## src/rtl/fifo_ctrl_8x12_pkg.sv

```systemverilog
// Shared definitions for the 8x12 FIFO controller: state encoding, depth and
// default almost-full/almost-empty thresholds.
package fifo_ctrl_8x12_pkg;

    typedef enum logic [3:0] {
        ST_RESET  = 4'd0,
        ST_INIT   = 4'd1,
        ST_IDLE   = 4'd2,
        ST_ACTIVE = 4'd3,
        ST_ERROR  = 4'd4
    } state_t;

    localparam int         FIFO_DEPTH = 8;
    localparam logic [3:0] AFULL_DEF  = 4'd6;
    localparam logic [3:0] AEMPTY_DEF = 4'd2;

    // RAM accesses may only be issued from these two states.
    function automatic logic is_access_state(input state_t s);
        return (s == ST_IDLE) || (s == ST_ACTIVE);
    endfunction

endpackage

```

## src/rtl/fifo_ctrl_8x12_ptr.sv

```systemverilog
// Wrapping FIFO pointer: address bits plus one wrap bit, advanced on an
// accepted access.
module fifo_ptr #(
    parameter int PTR_W = 4
) (
    input  logic             clk,
    input  logic             reset,
    input  logic             i_inc,
    output logic [PTR_W-1:0] o_ptr
);

    logic [PTR_W-1:0] r_ptr;

    // Pointer register, wraps naturally at 2**PTR_W.
    always_ff @(posedge clk or posedge reset) begin
        if (reset) begin
            r_ptr <= '0;
        end else if (i_inc) begin
            r_ptr <= r_ptr + {{(PTR_W-1){1'b0}}, 1'b1};
        end else begin
            r_ptr <= r_ptr;
        end
    end

    assign o_ptr = r_ptr;

endmodule

```

## src/rtl/fifo_ctrl_8x12.sv

```systemverilog
// Sequencing controller that turns an 8x12 dual-port RAM into a synchronous
// FIFO: pointers, occupancy, flags, sticky errors and the operating FSM.
module fifo_ctrl_8x12
    import fifo_ctrl_8x12_pkg::*;
#(
    parameter int DATA_W     = 12,
    parameter int ADDR_W     = 3,
    parameter int AFULL_RST  = 6,
    parameter int AEMPTY_RST = 2
) (
    input  logic              clk,
    input  logic              reset,
    input  logic              init,
    input  logic [3:0]        afull_thr,
    input  logic [3:0]        aempty_thr,
    input  logic              push,
    input  logic [DATA_W-1:0] push_data,
    input  logic              pop,
    output logic [DATA_W-1:0] pop_data,
    output logic              pop_valid,
    output logic              full,
    output logic              empty,
    output logic              almost_full,
    output logic              almost_empty,
    output logic [3:0]        fifo_count,
    output logic              overflow_err,
    output logic              underflow_err,
    output logic [3:0]        state,
    output logic [DATA_W-1:0] data_a,
    output logic [ADDR_W-1:0] addr_wa,
    output logic [ADDR_W-1:0] addr_ra,
    output logic              we_a,
    output logic              re_a,
    input  logic [DATA_W-1:0] q_a
);

    localparam int PTR_W = ADDR_W + 1;
    localparam int DEPTH = 2 ** ADDR_W;

    state_t            r_state;
    logic [PTR_W-1:0]  r_count;
    logic [3:0]        r_afull_thr;
    logic [3:0]        r_aempty_thr;
    logic              r_full;
    logic              r_empty;
    logic              r_afull;
    logic              r_aempty;
    logic              r_overflow;
    logic              r_underflow;
    logic              r_pop_valid;
    logic [DATA_W-1:0] r_pop_data;

    logic [PTR_W-1:0]  w_wr_ptr;
    logic [PTR_W-1:0]  w_rd_ptr;
    logic              w_legal;
    logic              w_overflow;
    logic              w_underflow;
    logic              w_push_acc;
    logic              w_pop_acc;
    logic [PTR_W-1:0]  w_count_nxt;
    logic [3:0]        w_afull_thr_nxt;
    logic [3:0]        w_aempty_thr_nxt;

    fifo_ptr #(.PTR_W(PTR_W)) u_wr_ptr (
        .clk   (clk),
        .reset (reset),
        .i_inc (w_push_acc),
        .o_ptr (w_wr_ptr)
    );

    fifo_ptr #(.PTR_W(PTR_W)) u_rd_ptr (
        .clk   (clk),
        .reset (reset),
        .i_inc (w_pop_acc),
        .o_ptr (w_rd_ptr)
    );

    // Underflow drops a simultaneous push too: there is no empty-FIFO bypass.
    assign w_legal     = is_access_state(r_state);
    assign w_underflow = w_legal & pop & r_empty;
    assign w_overflow  = w_legal & push & r_full & ~pop;
    assign w_pop_acc   = w_legal & pop & ~r_empty;
    assign w_push_acc  = w_legal & push & ~w_underflow & ~w_overflow;

    // Next occupancy from next pointers; thresholds track the inputs only in INIT.
    always_comb begin
        w_count_nxt      = (w_wr_ptr + {{(PTR_W-1){1'b0}}, w_push_acc})
                         - (w_rd_ptr + {{(PTR_W-1){1'b0}}, w_pop_acc});
        w_afull_thr_nxt  = r_afull_thr;
        w_aempty_thr_nxt = r_aempty_thr;
        if (r_state == ST_INIT) begin
            w_afull_thr_nxt  = afull_thr;
            w_aempty_thr_nxt = aempty_thr;
        end else begin
            w_afull_thr_nxt  = r_afull_thr;
            w_aempty_thr_nxt = r_aempty_thr;
        end
    end

    // Operating FSM together with the registered occupancy, flags and read port.
    always_ff @(posedge clk or posedge reset) begin
        if (reset) begin
            r_state      <= ST_RESET;
            r_count      <= '0;
            r_afull_thr  <= 4'(AFULL_RST);
            r_aempty_thr <= 4'(AEMPTY_RST);
            r_full       <= 1'b0;
            r_empty      <= 1'b1;
            r_afull      <= 1'b0;
            r_aempty     <= 1'b1;
            r_overflow   <= 1'b0;
            r_underflow  <= 1'b0;
            r_pop_valid  <= 1'b0;
            r_pop_data   <= '0;
        end else begin
            case (r_state)
                ST_RESET:  r_state <= ST_INIT;
                ST_INIT:   r_state <= init ? ST_INIT : ST_IDLE;
                ST_IDLE: begin
                    if (w_overflow || w_underflow) begin
                        r_state <= ST_ERROR;
                    end else if (init) begin
                        r_state <= ST_INIT;
                    end else if ((r_count != '0) || w_push_acc) begin
                        r_state <= ST_ACTIVE;
                    end else begin
                        r_state <= ST_IDLE;
                    end
                end
                ST_ACTIVE: begin
                    if (w_overflow || w_underflow) begin
                        r_state <= ST_ERROR;
                    end else if ((w_count_nxt == '0) && !push) begin
                        r_state <= ST_IDLE;
                    end else begin
                        r_state <= ST_ACTIVE;
                    end
                end
                ST_ERROR:  r_state <= ST_ERROR;
                default:   r_state <= ST_ERROR;
            endcase

            r_count      <= w_count_nxt;
            r_afull_thr  <= w_afull_thr_nxt;
            r_aempty_thr <= w_aempty_thr_nxt;
            r_full       <= (32'(w_count_nxt) == DEPTH);
            r_empty      <= (w_count_nxt == '0);
            r_afull      <= (32'(w_count_nxt) >= 32'(w_afull_thr_nxt));
            r_aempty     <= (32'(w_count_nxt) <= 32'(w_aempty_thr_nxt));
            r_overflow   <= r_overflow | w_overflow;
            r_underflow  <= r_underflow | w_underflow;
            r_pop_valid  <= w_pop_acc;
            r_pop_data   <= w_pop_acc ? q_a : r_pop_data;
        end
    end

    assign pop_data      = r_pop_data;
    assign pop_valid     = r_pop_valid;
    assign full          = r_full;
    assign empty         = r_empty;
    assign almost_full   = r_afull;
    assign almost_empty  = r_aempty;
    assign fifo_count    = 4'(r_count);
    assign overflow_err  = r_overflow;
    assign underflow_err = r_underflow;
    assign state         = r_state;
    assign data_a        = push_data;
    assign addr_wa       = w_wr_ptr[ADDR_W-1:0];
    assign addr_ra       = w_rd_ptr[ADDR_W-1:0];
    assign we_a          = w_push_acc;
    assign re_a          = w_pop_acc;

endmodule

```

## config.mk

```make
export PLATFORM = asap7
export DESIGN_NAME = fifo_ctrl_8x12
export DESIGN_NICKNAME = d
export VERILOG_FILES = /design/src/rtl/fifo_ctrl_8x12_pkg.sv /design/src/rtl/fifo_ctrl_8x12_ptr.sv /design/src/rtl/fifo_ctrl_8x12.sv
export SDC_FILE = /design/constraint.sdc
export NUM_CORES = 1
export LEC_CHECK = 0
export BUFFER_PORTS_ARGS = -buffer_cell BUFx2_ASAP7_75t_R
export CAP_MARGIN = 0
export CORE_ASPECT_RATIO = 1.5
export CORE_MARGIN = 1
export CORE_UTILIZATION = 40
export CORNER = BC
export DETAILED_ROUTE_END_ITERATION = 8
export HOLD_SLACK_MARGIN = 12.0
export PLACE_DENSITY = 0.65
export SYNTH_ARGS = -nofsm -noshare
export SYNTH_HDL_FRONTEND = slang
export SYNTH_SLANG_ARGS = --single-unit
```

## constraint.sdc

```tcl
# times in ps, capacitances in fF
create_clock -name clk -period 490 [get_ports clk]
set_input_delay 98 -clock clk [delete_from_list [all_inputs] [get_ports clk]]
set_output_delay 98 -clock clk [all_outputs]
set_load 5 [all_outputs]
```

After elaboration in Yosys (flattened, before gate mapping):

Cells that the tools add are included.

* add/sub/neg operators: 5
* order comparisons: 2
* equality and inequality tests: 4
* multiplexer cells: 9
* bitwise gates (word level): 14
* reductions and logical operators: 8

Operator list (number)
* $pmux 3 s4: 1
* $add 4x1->4: 2
* $add 4x1->4 const B: 2
* $and 1x1->1: 8
* $eq 4x2->1 const B: 2
* $logic_not 4->1: 2
* $mux 4: 2
* $mux 3: 2
* $eq 4x1->1 const B: 1
* $eq 4x4->1 const B: 1
* $ge 4x4->1: 1
* $le 4x4->1: 1
* $mux 2: 2
* $not 1->1: 4
* $reduce_bool 4->1: 1
* $sub 4x4->4: 1
* $logic_or 1x1->1: 3
* $mux 1: 2
* $or 1x1->1: 2
* $logic_and 1x1->1: 1
* $logic_not 1->1: 1

* flip-flop bits (word level): 43
* input bits: 37
* output and inout port bits: 47
* logic and storage cells: 56

Depth between registers and ports, before layout:

Gate-level depths: netlist of the first run.

* depth in word-level cells: 14
* mapped depth: 14
* depth with buffers taken out: 13

Hierarchy:

From an unflattened synthesis of the first run, not the netlist that was laid out.

* cell total of the unflattened synthesis: 242
* area total of the unflattened synthesis: 33.913 um^2

By module, submodules not included
* fifo_ctrl_8x12: instances 1, cells an instance 206, area an instance 28.314 um^2, sequential area each 12.889 um^2
* fifo_ptr: instances 2, cells an instance 18, area an instance 2.799 um^2, sequential area each 1.516 um^2

Least setup slack after synthesis of the first run:

No wires, ideal clock.

* path kind: in2reg
* start: in pop
* end: reg r_aempty (netlist: almost_empty)
* library setup time: 14.7 ps
* data arrival time: 423.0 ps
* required time: 475.3 ps
* path slack: 52.3 ps
* stages on the path: 13
* path buffers: 0
* path through: NAND2x1 > OAI21x1 > NAND2x1 > INVx1 > FAx1 > FAx1 > AND2x2 > FAx1 > XOR2x2 > OR3x2 > NAND3x1 > AO31x2 > AO22x2

* longest elaborated chain between the ends: 8
* elaborated cells between the ends (all ways): 13
* those cells by class: add/sub (3); order compare (1); bitwise (9)

RTL lines
* from (decl): line fifo_ctrl_8x12.sv:18 `input logic pop,`
* $and 1x1->1 (2 in series): line fifo_ctrl_8x12.sv:80 `assign w_underflow = w_legal & pop & r_empty;`
* $not 1->1: line fifo_ctrl_8x12.sv:83 `assign w_push_acc = w_legal & push & ~w_underflow & ~w_overflow;`
* $and 1x1->1: line fifo_ctrl_8x12.sv:83
* $and 1x1->1 *: line fifo_ctrl_8x12.sv:83
* named net we_a: line fifo_ctrl_8x12.sv:32 `output logic we_a,`
* $add 4x1->4 *: line fifo_ctrl_8x12.sv:87 `w_count_nxt = (w_wr_ptr + {{(PTR_W-1){1'b0}}, w_push_acc})`
* $sub 4x4->4 *: line fifo_ctrl_8x12.sv:88 `- (w_rd_ptr + {{(PTR_W-1){1'b0}}, w_pop_acc});`
* $le 4x4->1 *: line fifo_ctrl_8x12.sv:149 `r_aempty <= (32'(w_count_nxt) <= 32'(w_aempty_thr_nxt));`
* to (signal assigned): line fifo_ctrl_8x12.sv:149
* to (decl): line fifo_ctrl_8x12.sv:47 `logic r_aempty;`

Mark *: on every way through the listed nets, which the timed path passes. The rest lies on a longest branch.
A chain may end at the register's enable or synchronous reset.

Final worst setup path of the first run:

* start: in pop
* end: reg r_aempty (netlist: almost_empty)

* longest elaborated chain between the ends: 8
* elaborated cells between the ends (all ways): 13
* those cells by class: add/sub (3); order compare (1); bitwise (9)

RTL lines (line)
* $and 1x1->1: fifo_ctrl_8x12.sv:80, fifo_ctrl_8x12.sv:82
* $and 1x1->1: fifo_ctrl_8x12.sv:80
* $not 1->1: fifo_ctrl_8x12.sv:83
* $and 1x1->1 (2 in series): fifo_ctrl_8x12.sv:83
* $add 4x1->4: fifo_ctrl_8x12.sv:87
* $sub 4x4->4 *: fifo_ctrl_8x12.sv:88
* $le 4x4->1 *: fifo_ctrl_8x12.sv:149

Every way passes the cells marked *; elsewhere a longest branch is shown, timed or not.

==> results.cfg, run 1 <==
[run_status]
outcome = completed

[finish]
nFillCells = 479
drive_gt1_share_pct = 42.9
final_common_cell = BUFx2
diodes = 0
nets = 365
mostFrequentLayoutCells = BUFx2, INVx1, DFFASRHQNx1, TIEHIx1, OR2x2
layout.cells.non_filler = 408
syn2layout_area_growth_pct = 21.7

[grt]
grt_max_degree = 31
grt_use_m3_pct = 14.5
grt_pass1_wl_um = 1120
use_m2_pct = 13.4
grt_pass1_vias = 2319
grt.overflow.total = 0
grtUsagem4_pct = 2.78
grt.total_usage_pct = 6.98
grt_busiest_layer = M3

[timing]
hold_violations = 0
fin_worst_skew_ps = 2.40
drv_slew = 0
worst_hold_slack_ps = 46.1
layout_min_cycle_time_ps = 394
max_freq_mhz = 2540
period_share_pct = 80.4
rsz0062_at_grt = no
tns_ps = 0
worst_pin_slew_ps = 191
slew_headroom_pct = 40.4
setup-violations-final = 0

[clock_tree]
postCtsSetupBuffers = 0
clk_pin_slew_worst_paths_ps = 18
tritoncts = built
cts.htree.levels = 2
insertion_delay_ps = 43
holdBufCountCts = 0
cts_max_path_buffers = 2
cts.sinks = 42
cts_root_buf = BUFx4
post_cts_resized = 0
cts_buffers = 5

[die]
die_h_um = 13.4
die_x_um = 9.58
dieArea_um2 = 128
initial_core_util_pct = 41.5
ios = 84
fp-row-count = 41
core_area_um2 = 83.1

[synthesis]
yosys_warnings = 1
syn_area_um2 = 34.5
synth.distinct_cells = 39
avgSynthCellArea_um2 = 0.143
synth_seq_cells = 42
syn_inst = 241
ys_seq_area_share_pct = 46.2

[job]
cap_violations = 0

[route]
routed-wl-m4_um = 57
m3_wirelength_um = 352
drt_iter0_markers = 54
drt_pass1_iterations = 3
num_vias = 2361
vias_per_cell = 5.79
wl_m2_um = 221
drtAntennaViolNets = 0
drc = 0
wire_per_inst_um = 1.66
wl_um = 679

[critical_path]
critPathKind = primary input to flop
critPathMaxStageDelay_ps = 57
cp-start-kind = primary input
setup.worst_path.end_class = flop
path_delay_family = simple AND/OR/NAND/NOR gates
cpMaxStageDelayCell = FAx1
critPathRequiredTime_ps = 519
crit_fanout = 5
crit_buf_inv = 2
cp_cell_sequence = BUFx2 > NAND2x1 > OAI21x1 > NAND2x1 > INVx1 > FAx1 > NOR2x1 > AND2x2 > FAx1 > XOR2x2 > OR3x2 > NAND3x1 > AO31x2 > AO22x2
arrival_ps = 424

[pwr]
irDropWorstVdd_mv = 4.46
p_leak_uw = 0.0198
power.density_mw_per_mm2 = 23500
finalPower_uw = 986

[placement]
place_congestion = 0.580
io_buffers = 58
dp_hpwl_um = 534
place_inst = 400

[hold_path]
hold_class = flop to flop
## state kept, by name, summed over array words and instances, names as in the netlist
signal,cells
empty,1
r_afull_thr,4
almost_full,1
r_aempty_thr,4
pop_data,12
u_wr_ptr.o_ptr,4
state,3
almost_empty,1
full,1
pop_valid,1
fifo_count,4
underflow_err,1
overflow_err,1
u_rd_ptr.o_ptr,4
## kinds of logic (layout without fill, tap and decap cells)
| group | count (synthesis) | count (layout) | synth area share (%) |
|---|---|---|---|
| buffers and inverters | 76 | 120 | 12.8 |
| AO/OA/AOI/OAI | 47 | 47 | 17.5 |
| XOR/XNOR | 10 | 10 | 4.69 |
| flip-flops | 42 | 42 | 46.2 |
| AND/OR/NAND/NOR | 61 | 61 | 16.7 |
| adder cells (fa/ha/maj) | 3 | 3 | 1.78 |
| other | 2 | 43 | 0.254 |
## per-stage QoR
step | area (um^2) | setup WS [ps] | util, %
4_1_cts | 42.0 | 98.1 | 50.5
5_1_grt | 42.0 | 84.5 | 50.5
6_report | 42.0 | 95.9 | 50.5
3_5_place_dp | 41.2 | 53.9 | 49.5
3_3_place_gp | 41.2 | 60.5 | 49.5
2_1_floorplan | 36.3 | 52.3 | -
## Yosys cell counts (all sizes together)
library cell	number	share of area, %
XNOR2	7	3.3
AO33	1	0.42
OR2	18	4.6
AND4	7	2.1
OA211	1	0.34
BUF	28	6.6
NAND2	4	1.2
AO22	3	1.2
OR5	2	0.68
TIELO	1	0.13
AND2	7	1.8
AOI21	1	0.34
DFFASRHQN	42	46
TIEHI	1	0.13
AND3	5	1.3
OAI21	3	1.0
OA33	3	1.3
AO21	11	2.8
OA31	5	3.2
NOR3	1	0.46
OA22	1	0.42
AO31	3	2.0
OR3	6	1.6
OA21	13	3.8
XOR2	3	1.4
AO32	2	0.68
INV	48	6.3
NOR2	6	1.5
OR4	4	1.2
NAND3	1	0.46
FA	3	1.8
## routing by layer
layer / part of all wire [%] / up-vias
M7: 0 / -
M1: - / 879
M6: 0.15 / 0
M5: 6.8 / 10
M3: 52 / 126
M2: 33 / 1289
M4: 8.4 / 57
## tightest hold or removal path, stage by stage, from the launching register on
cell,delay (ps)
DFFASRHQNx1,39
INVx1,8
AO21x1,13
## worst paths after layout
check	startpoint	endpoint	slack, ps	cells past startpoint
worst max-delay path	pop	almost_empty$_DFF_PP1_	96	14
worst min-delay path	underflow_err$_DFF_PP0_	underflow_err$_DFF_PP0_	46	2
worst max register to register	state[1]$_DFF_PP0_	almost_empty$_DFF_PP1_	99	13
worst min register to register	underflow_err$_DFF_PP0_	underflow_err$_DFF_PP0_	46	2
max in group asynchronous	reset	full$_DFF_PP0_	308	3
min in group asynchronous	reset	pop_data[8]$_DFFE_PP0P_	102	2
## final cells by class
cell class	instances	area, um^2	area share, %
Tap cell	82	2.39	5.69
Tie cell	43	1.88	4.48
Multi-Input combinational cell	121	14.1	33.5
Timing Repair Buffer	64	4.75	11.3
Sequential cell	42	15.9	37.9
Clock inverter	2	0.146	0.347
Inverter	48	2.16	5.14
Clock buffer	6	0.685	1.63
## report_power, final
| group | total [uW] | internal [uW] | leakage, uW | switching [uW] |
|---|---|---|---|---|
| Combinational | 638 | 294 | 0.0143 | 343 |
| Sequential | 268 | 226 | 0.00495 | 42.4 |
| Clock | 80.0 | 35.8 | 0.000631 | 44.2 |
| Total | 986 | 556 | 0.0198 | 430 |
Note: power is estimated with default switching activity, not from simulation.
==> inputs of run 2 (changes only) <==
PLACE_DENSITY = 0.67   (was 0.65)
clock period = 330 ps   (was 490 ps; I/O delays follow)
==> run 2 against run 1 <==
The flow now finishes with violations (negative setup slack). Sequential cell count is the same. Setup slack lost 110 ps. Combinational power grew 58%. Clock power grew 64%. Worst hold slack lost 0.74 ps. Via count grew 1.7%. Critical endpoint is now state[0]$_DFF_PP0_. Largest power group unchanged.
==> results.cfg, run 2 (synthesized netlist as in run 1, its figures left out) <==
[critical_path]
setup.worst_path.end_class = flop
crit_buf_inv = 2
critPathRequiredTime_ps = 370
critPathMaxStageDelay_ps = 54
cp_common_cell = FAx1
cp-start-kind = flop
arrival_ps = 384
critPathKind = flop to flop
cp_cell_sequence = INVx3 > AND3x4 > NAND2x2 > INVx3 > FAx1 > FAx1 > AND2x2 > FAx1 > XOR2x2 > OR3x2 > AND3x1 > OR5x1 > AO32x1
cpMaxStageDelayCell = DFFASRHQNx1
crit_fanout = 4
path_delay_family = simple AND/OR/NAND/NOR gates

[timing]
worst_pin_slew_ps = 116
slew_headroom_pct = 63.7
drv_slew = 0
hold_violations = 0
period_share_pct = 104
rsz0062_at_grt = yes
tns_ps = -36.6
layout_min_cycle_time_ps = 344
setup-violations-final = 4
fin_ws_ps = -13.6
fin_worst_skew_ps = 3.52
max_freq_mhz = 2910

[route]
drt_pass1_iterations = 2
m3_wirelength_um = 326
wl_um = 640
num_vias = 2400
routed-wl-m4_um = 63
drt_iter0_markers = 39
drtAntennaViolNets = 0
wl_m2_um = 218
wire_per_inst_um = 1.51
vias_per_cell = 5.67
drc = 0

[clock_tree]
clk_pin_slew_worst_paths_ps = 21
cts.htree.levels = 2
cts_buffers = 5
cts_max_path_buffers = 2
insertion_delay_ps = 44
cts_root_buf = BUFx4
tritoncts = built
cts.sinks = 42
holdBufCountCts = 0

[finish]
mostFrequentLayoutCells = BUFx2, INVx1, DFFASRHQNx1, TIEHIx1, BUFx3
nets = 380
regArea_um2 = 15.9
final_common_cell = BUFx2
diodes = 0
nFillCells = 458
final_util_pct = 52.7
multiInputGateArea_um2 = 14.4
drive_gt1_share_pct = 47.2
syn2layout_area_growth_pct = 27.1
layout.cells.non_filler = 423
largest_reg_flops = 12

[pwr]
power.density_mw_per_mm2 = 35000
p_leak_uw = 0.0218
irDropWorstVdd_mv = 7.95

[grt]
grt_pass1_wl_um = 1050
grt.total_usage_pct = 6.46
grt_max_degree = 25
grt_pass1_vias = 2320
grt.overflow.total = 0

[die]
initial_core_util_pct = 41.5
die_h_um = 13.4
ios = 84
dieArea_um2 = 128
die_x_um = 9.58
fp-row-count = 41
core_area_um2 = 83.1

[hold_path]
hold_class = primary input to flop

[run_status]
violations = negative setup slack
outcome = complete, but fails checks

[placement]
place_inst = 414
place_congestion = 0.567
dp_hpwl_um = 510
io_buffers = 58

[job]
cap_violations = 0
==> run 2: path summary, 6_finish.rpt <==
check | depth (start not counted) | slack (ps) | endpoint | start
worst max-delay path | 13 | -14 | state[0]$_DFF_PP0_ | state[1]$_DFF_PP0_
worst min-delay path | 3 | 45 | pop_data[10]$_DFFE_PP0P_ | q_a[10]
worst max register to register | 13 | -14 | state[0]$_DFF_PP0_ | state[1]$_DFF_PP0_
worst min register to register | 2 | 46 | underflow_err$_DFF_PP0_ | underflow_err$_DFF_PP0_
max in group asynchronous | 3 | 201 | r_afull_thr[2]$_DFF_PP1_ | reset
min in group asynchronous | 2 | 46 | pop_data[7]$_DFFE_PP0P_ | reset
==> run 2: repair_timing <==
item	4_1_cts	5_1_grt
gates resized for setup	1	0
pin swaps	0	1
setup buffers	1	0
setup endpoints to repair	4	6
==> run 2: final cells by class <==
type	count	share of cell area, %
clock buffer	6	1.70
sequential	42	36.3
tap	82	5.46
clock inverter	2	0.432
tie	43	4.29
multi-input combinational	121	32.8
inverter	48	4.99
timing repair buffer	79	14.0
==> run 2: metrics by stage <==
stage	power [uW]	setup slack, ps	area (um^2)	hold slack, ps
floorplan	1230	-63.0	36.6	46.3
global placement	1390	-38.0	42.7	46.0
detailed placement	1400	-43.0	42.7	46.3
CTS	1540	-13.2	43.8	44.5
global route	1590	-22.4	43.8	43.1
finish	1530	-13.6	43.8	45.4
==> run 2: layer usage <==
| layer | track usage (%) | part of all wire (%) |
|---|---|---|
| M5 | 2.54 | 4.7 |
| M2 | 12.8 | 34 |
| M3 | 13.4 | 51 |
| M4 | 2.85 | 9.8 |
| M7 | 0 | 0 |
| M6 | 0.153 | 0.16 |
==> run 2: power by group <==
group | total [uW] | switching [uW] | internal [uW] | leakage [uW]
combinational | 1010 | 518 | 488 | 0.0161
clock | 131 | 69.6 | 61.3 | 0.000756
sequential | 398 | 63.5 | 335 | 0.00495
total | 1530 | 651 | 884 | 0.0218
==> run 2: worst register-to-register path, stage by stage, from the launching register on <==
cell,delay [ps]
DFFASRHQNx1,54
INVx3,9
AND3x4,20
NAND2x2,11
INVx3,7
FAx1,23
FAx1,44
AND2x2,24
FAx1,18
XOR2x2,26
OR3x2,31
AND3x1,18
OR5x1,31
AO32x1,23
==> inputs of run 3 (changes only) <==
BUFFER_PORTS_ARGS = default   (was -buffer_cell BUFx2_ASAP7_75t_R)
CORE_ASPECT_RATIO = 0.6   (was 1.5)
DONT_BUFFER_PORTS = 1   (was default)
PLACE_DENSITY = 0.58   (was 0.67)
==> run 3 against run 2 <==
The run still ends with negative setup slack unresolved. Sequential share of layout area rose by 4.6 points. Combinational power fell by 4%. Non-clock buffer count fell by 55. Fmax fell by 0.54%. First-iteration DRC count rose by 10%. Final area fell by 11%. Global-route usage rose by 0.23 points. Setup slack got worse by 1.9 ps. Power fell by 2.2%. Final cell count fell by 20%.
==> results.cfg, run 3 (synthesized netlist as in run 1, its figures left out) <==
[run_status]
outcome = complete, but fails checks
violations = negative setup slack

[clock_tree]
tritoncts = built
cts.sinks = 42
cts_root_buf = BUFx4
cts.htree.levels = 2
insertion_delay_ps = 43
cts_buffers = 5
clk_pin_slew_worst_paths_ps = 19
holdBufCountCts = 0
cts_max_path_buffers = 2

[pwr]
pwr-share-clk_pct = 9.0
p_leak_uw = 0.0193
p_sw_share_pct = 42.9
power.density_mw_per_mm2 = 38500
pwr-share-seq_pct = 26.2
pwr-share-comb_pct = 64.8
finalPower_uw = 1500
internal_power_uw = 856
irDropWorstVdd_mv = 7.85
netSwitchingPower_uw = 644

[timing]
setup-violations-final = 5
max_freq_mhz = 2890
slew_headroom_pct = 58.0
fin_ws_ps = -15.5
drv_slew = 0
layout_min_cycle_time_ps = 345
worst_pin_slew_ps = 135
period_share_pct = 105
rsz0062_at_grt = yes
hold_violations = 0
fin_worst_skew_ps = 2.95

[grt]
grt.overflow.total = 0
grt.total_usage_pct = 6.69
grt_pass1_vias = 1971
grt_pass1_wl_um = 1060
grt_max_degree = 20

[route]
wl_um = 684
vias_per_cell = 6.52
num_vias = 2203
drc = 0
drtAntennaViolNets = 0
wire_per_inst_um = 2.02
drt_pass1_iterations = 3
drt_iter0_markers = 43

[placement]
place_congestion = 0.539
io_buffers = 0
dp_hpwl_um = 542
dp_worst_setup_slack_ps = -28.4

[critical_path]
setup.worst_path.end_class = flop
critPathKind = flop to flop
cpMaxStageDelayCell = DFFASRHQNx1
cp_common_cell = FAx1
crit_fanout = 4
critPathRequiredTime_ps = 368
cp_cell_sequence = INVx3 > AND3x2 > NAND2x2 > INVx3 > FAx1 > FAx1 > AND2x2 > FAx1 > XOR2x2 > OR3x2 > AND3x1 > OR5x1 > AO32x1
cp-start-kind = flop
arrival_ps = 384
path_delay_family = simple AND/OR/NAND/NOR gates
critPathMaxStageDelay_ps = 56
crit_buf_inv = 2
ff2ff_setup_slack_ps = -15

[finish]
multiInputGateArea_um2 = 14.3
diodes = 0
nets = 325
syn2layout_area_growth_pct = 12.9
mostFrequentLayoutCells = INVx1, DFFASRHQNx1, TIEHIx1, BUFx3, OR2x2
nFillCells = 449
largest_reg_flops = 12
final_common_cell = INVx1
regArea_um2 = 15.9
drive_gt1_share_pct = 37.1

[hold_path]
hold_class = primary input to flop

[die]
ios = 84
core_area_um2 = 83.8
die_h_um = 9.19
die_x_um = 14.0
dieArea_um2 = 129
fp-row-count = 26
initial_core_util_pct = 41.2

[job]
cap_violations = 0
## run 3: cell count changes in the layout (fill, tap and decap cells not counted)
cell	delta
BUFx2	-57
INVx4	-1
AND3x4	-1
BUFx3	+3
BUFx8	+1
INVx5	-1
AND3x2	+1
## run 3: stage by stage
stage / TNS [ps] / instances / cell area, um^2 / utilization [%] / hold WS [ps]
after floorplan: -329 / 282 / 36.6 / - / 46.3
after global placement: -90.8 / 327 / 37.6 / 44.9 / 49.2
after detailed placement: -111 / 327 / 37.6 / 44.9 / 48.8
after CTS: -50.1 / 338 / 38.9 / 46.5 / 28.4
after global routing: -124 / 338 / 38.9 / 46.5 / 27.6
final: -52.7 / 338 / 38.9 / 46.5 / 29.8
## run 3: cell type report
type / instances / share of cell area (%)
multi-input combinational: 121 / 36.7
sequential: 42 / 40.9
clock buffer: 8 / 2.55
tie: 43 / 4.83
timing repair buffer: 24 / 5.54
tap: 52 / 3.89
inverter: 48 / 5.62
## run 3: power by group through the flow
| stage | clock (uW) | sequential [uW] | combinational (uW) |
|---|---|---|---|
| 2_1_floorplan | 0 | 388 | 842 |
| 3_3_place_gp | 0 | 398 | 943 |
| 3_5_place_dp | 0 | 399 | 948 |
| 4_1_cts | 139 | 393 | 973 |
| 5_1_grt | 144 | 399 | 1010 |
| 6_report | 135 | 393 | 972 |
## run 3: worst paths after layout
path                                           from                       endpoint  cells after the start
min reg2reg                r_afull_thr[3]$_DFF_PP0_       r_afull_thr[3]$_DFF_PP0_                      2
max in group asynchronous                     reset  u_wr_ptr.o_ptr[3]$_DFFE_PP0P_                      2
max reg2reg                      state[1]$_DFF_PP0_             state[0]$_DFF_PP0_                     13
min                                             pop         overflow_err$_DFF_PP0_                      2
min in group asynchronous                     reset        pop_data[9]$_DFFE_PP0P_                      1
max                              state[1]$_DFF_PP0_             state[0]$_DFF_PP0_                     13
## run 3: per-layer routing
metal  share of wire, %  routed length, um  GRT usage (%)
M3                   38                260           10.4
M7                    0                  0              0
M5                  6.4                 44           2.87
M2                   46                313           17.4
M6                    0                  0              0
M4                  9.6                 66           2.72
## run 3: repair_timing
item,CTS,global route
cloned,0,0
endpoints found under the setup margin,4,6
pin swaps,3,0
resized for setup,0,0
setup buffers,3,0
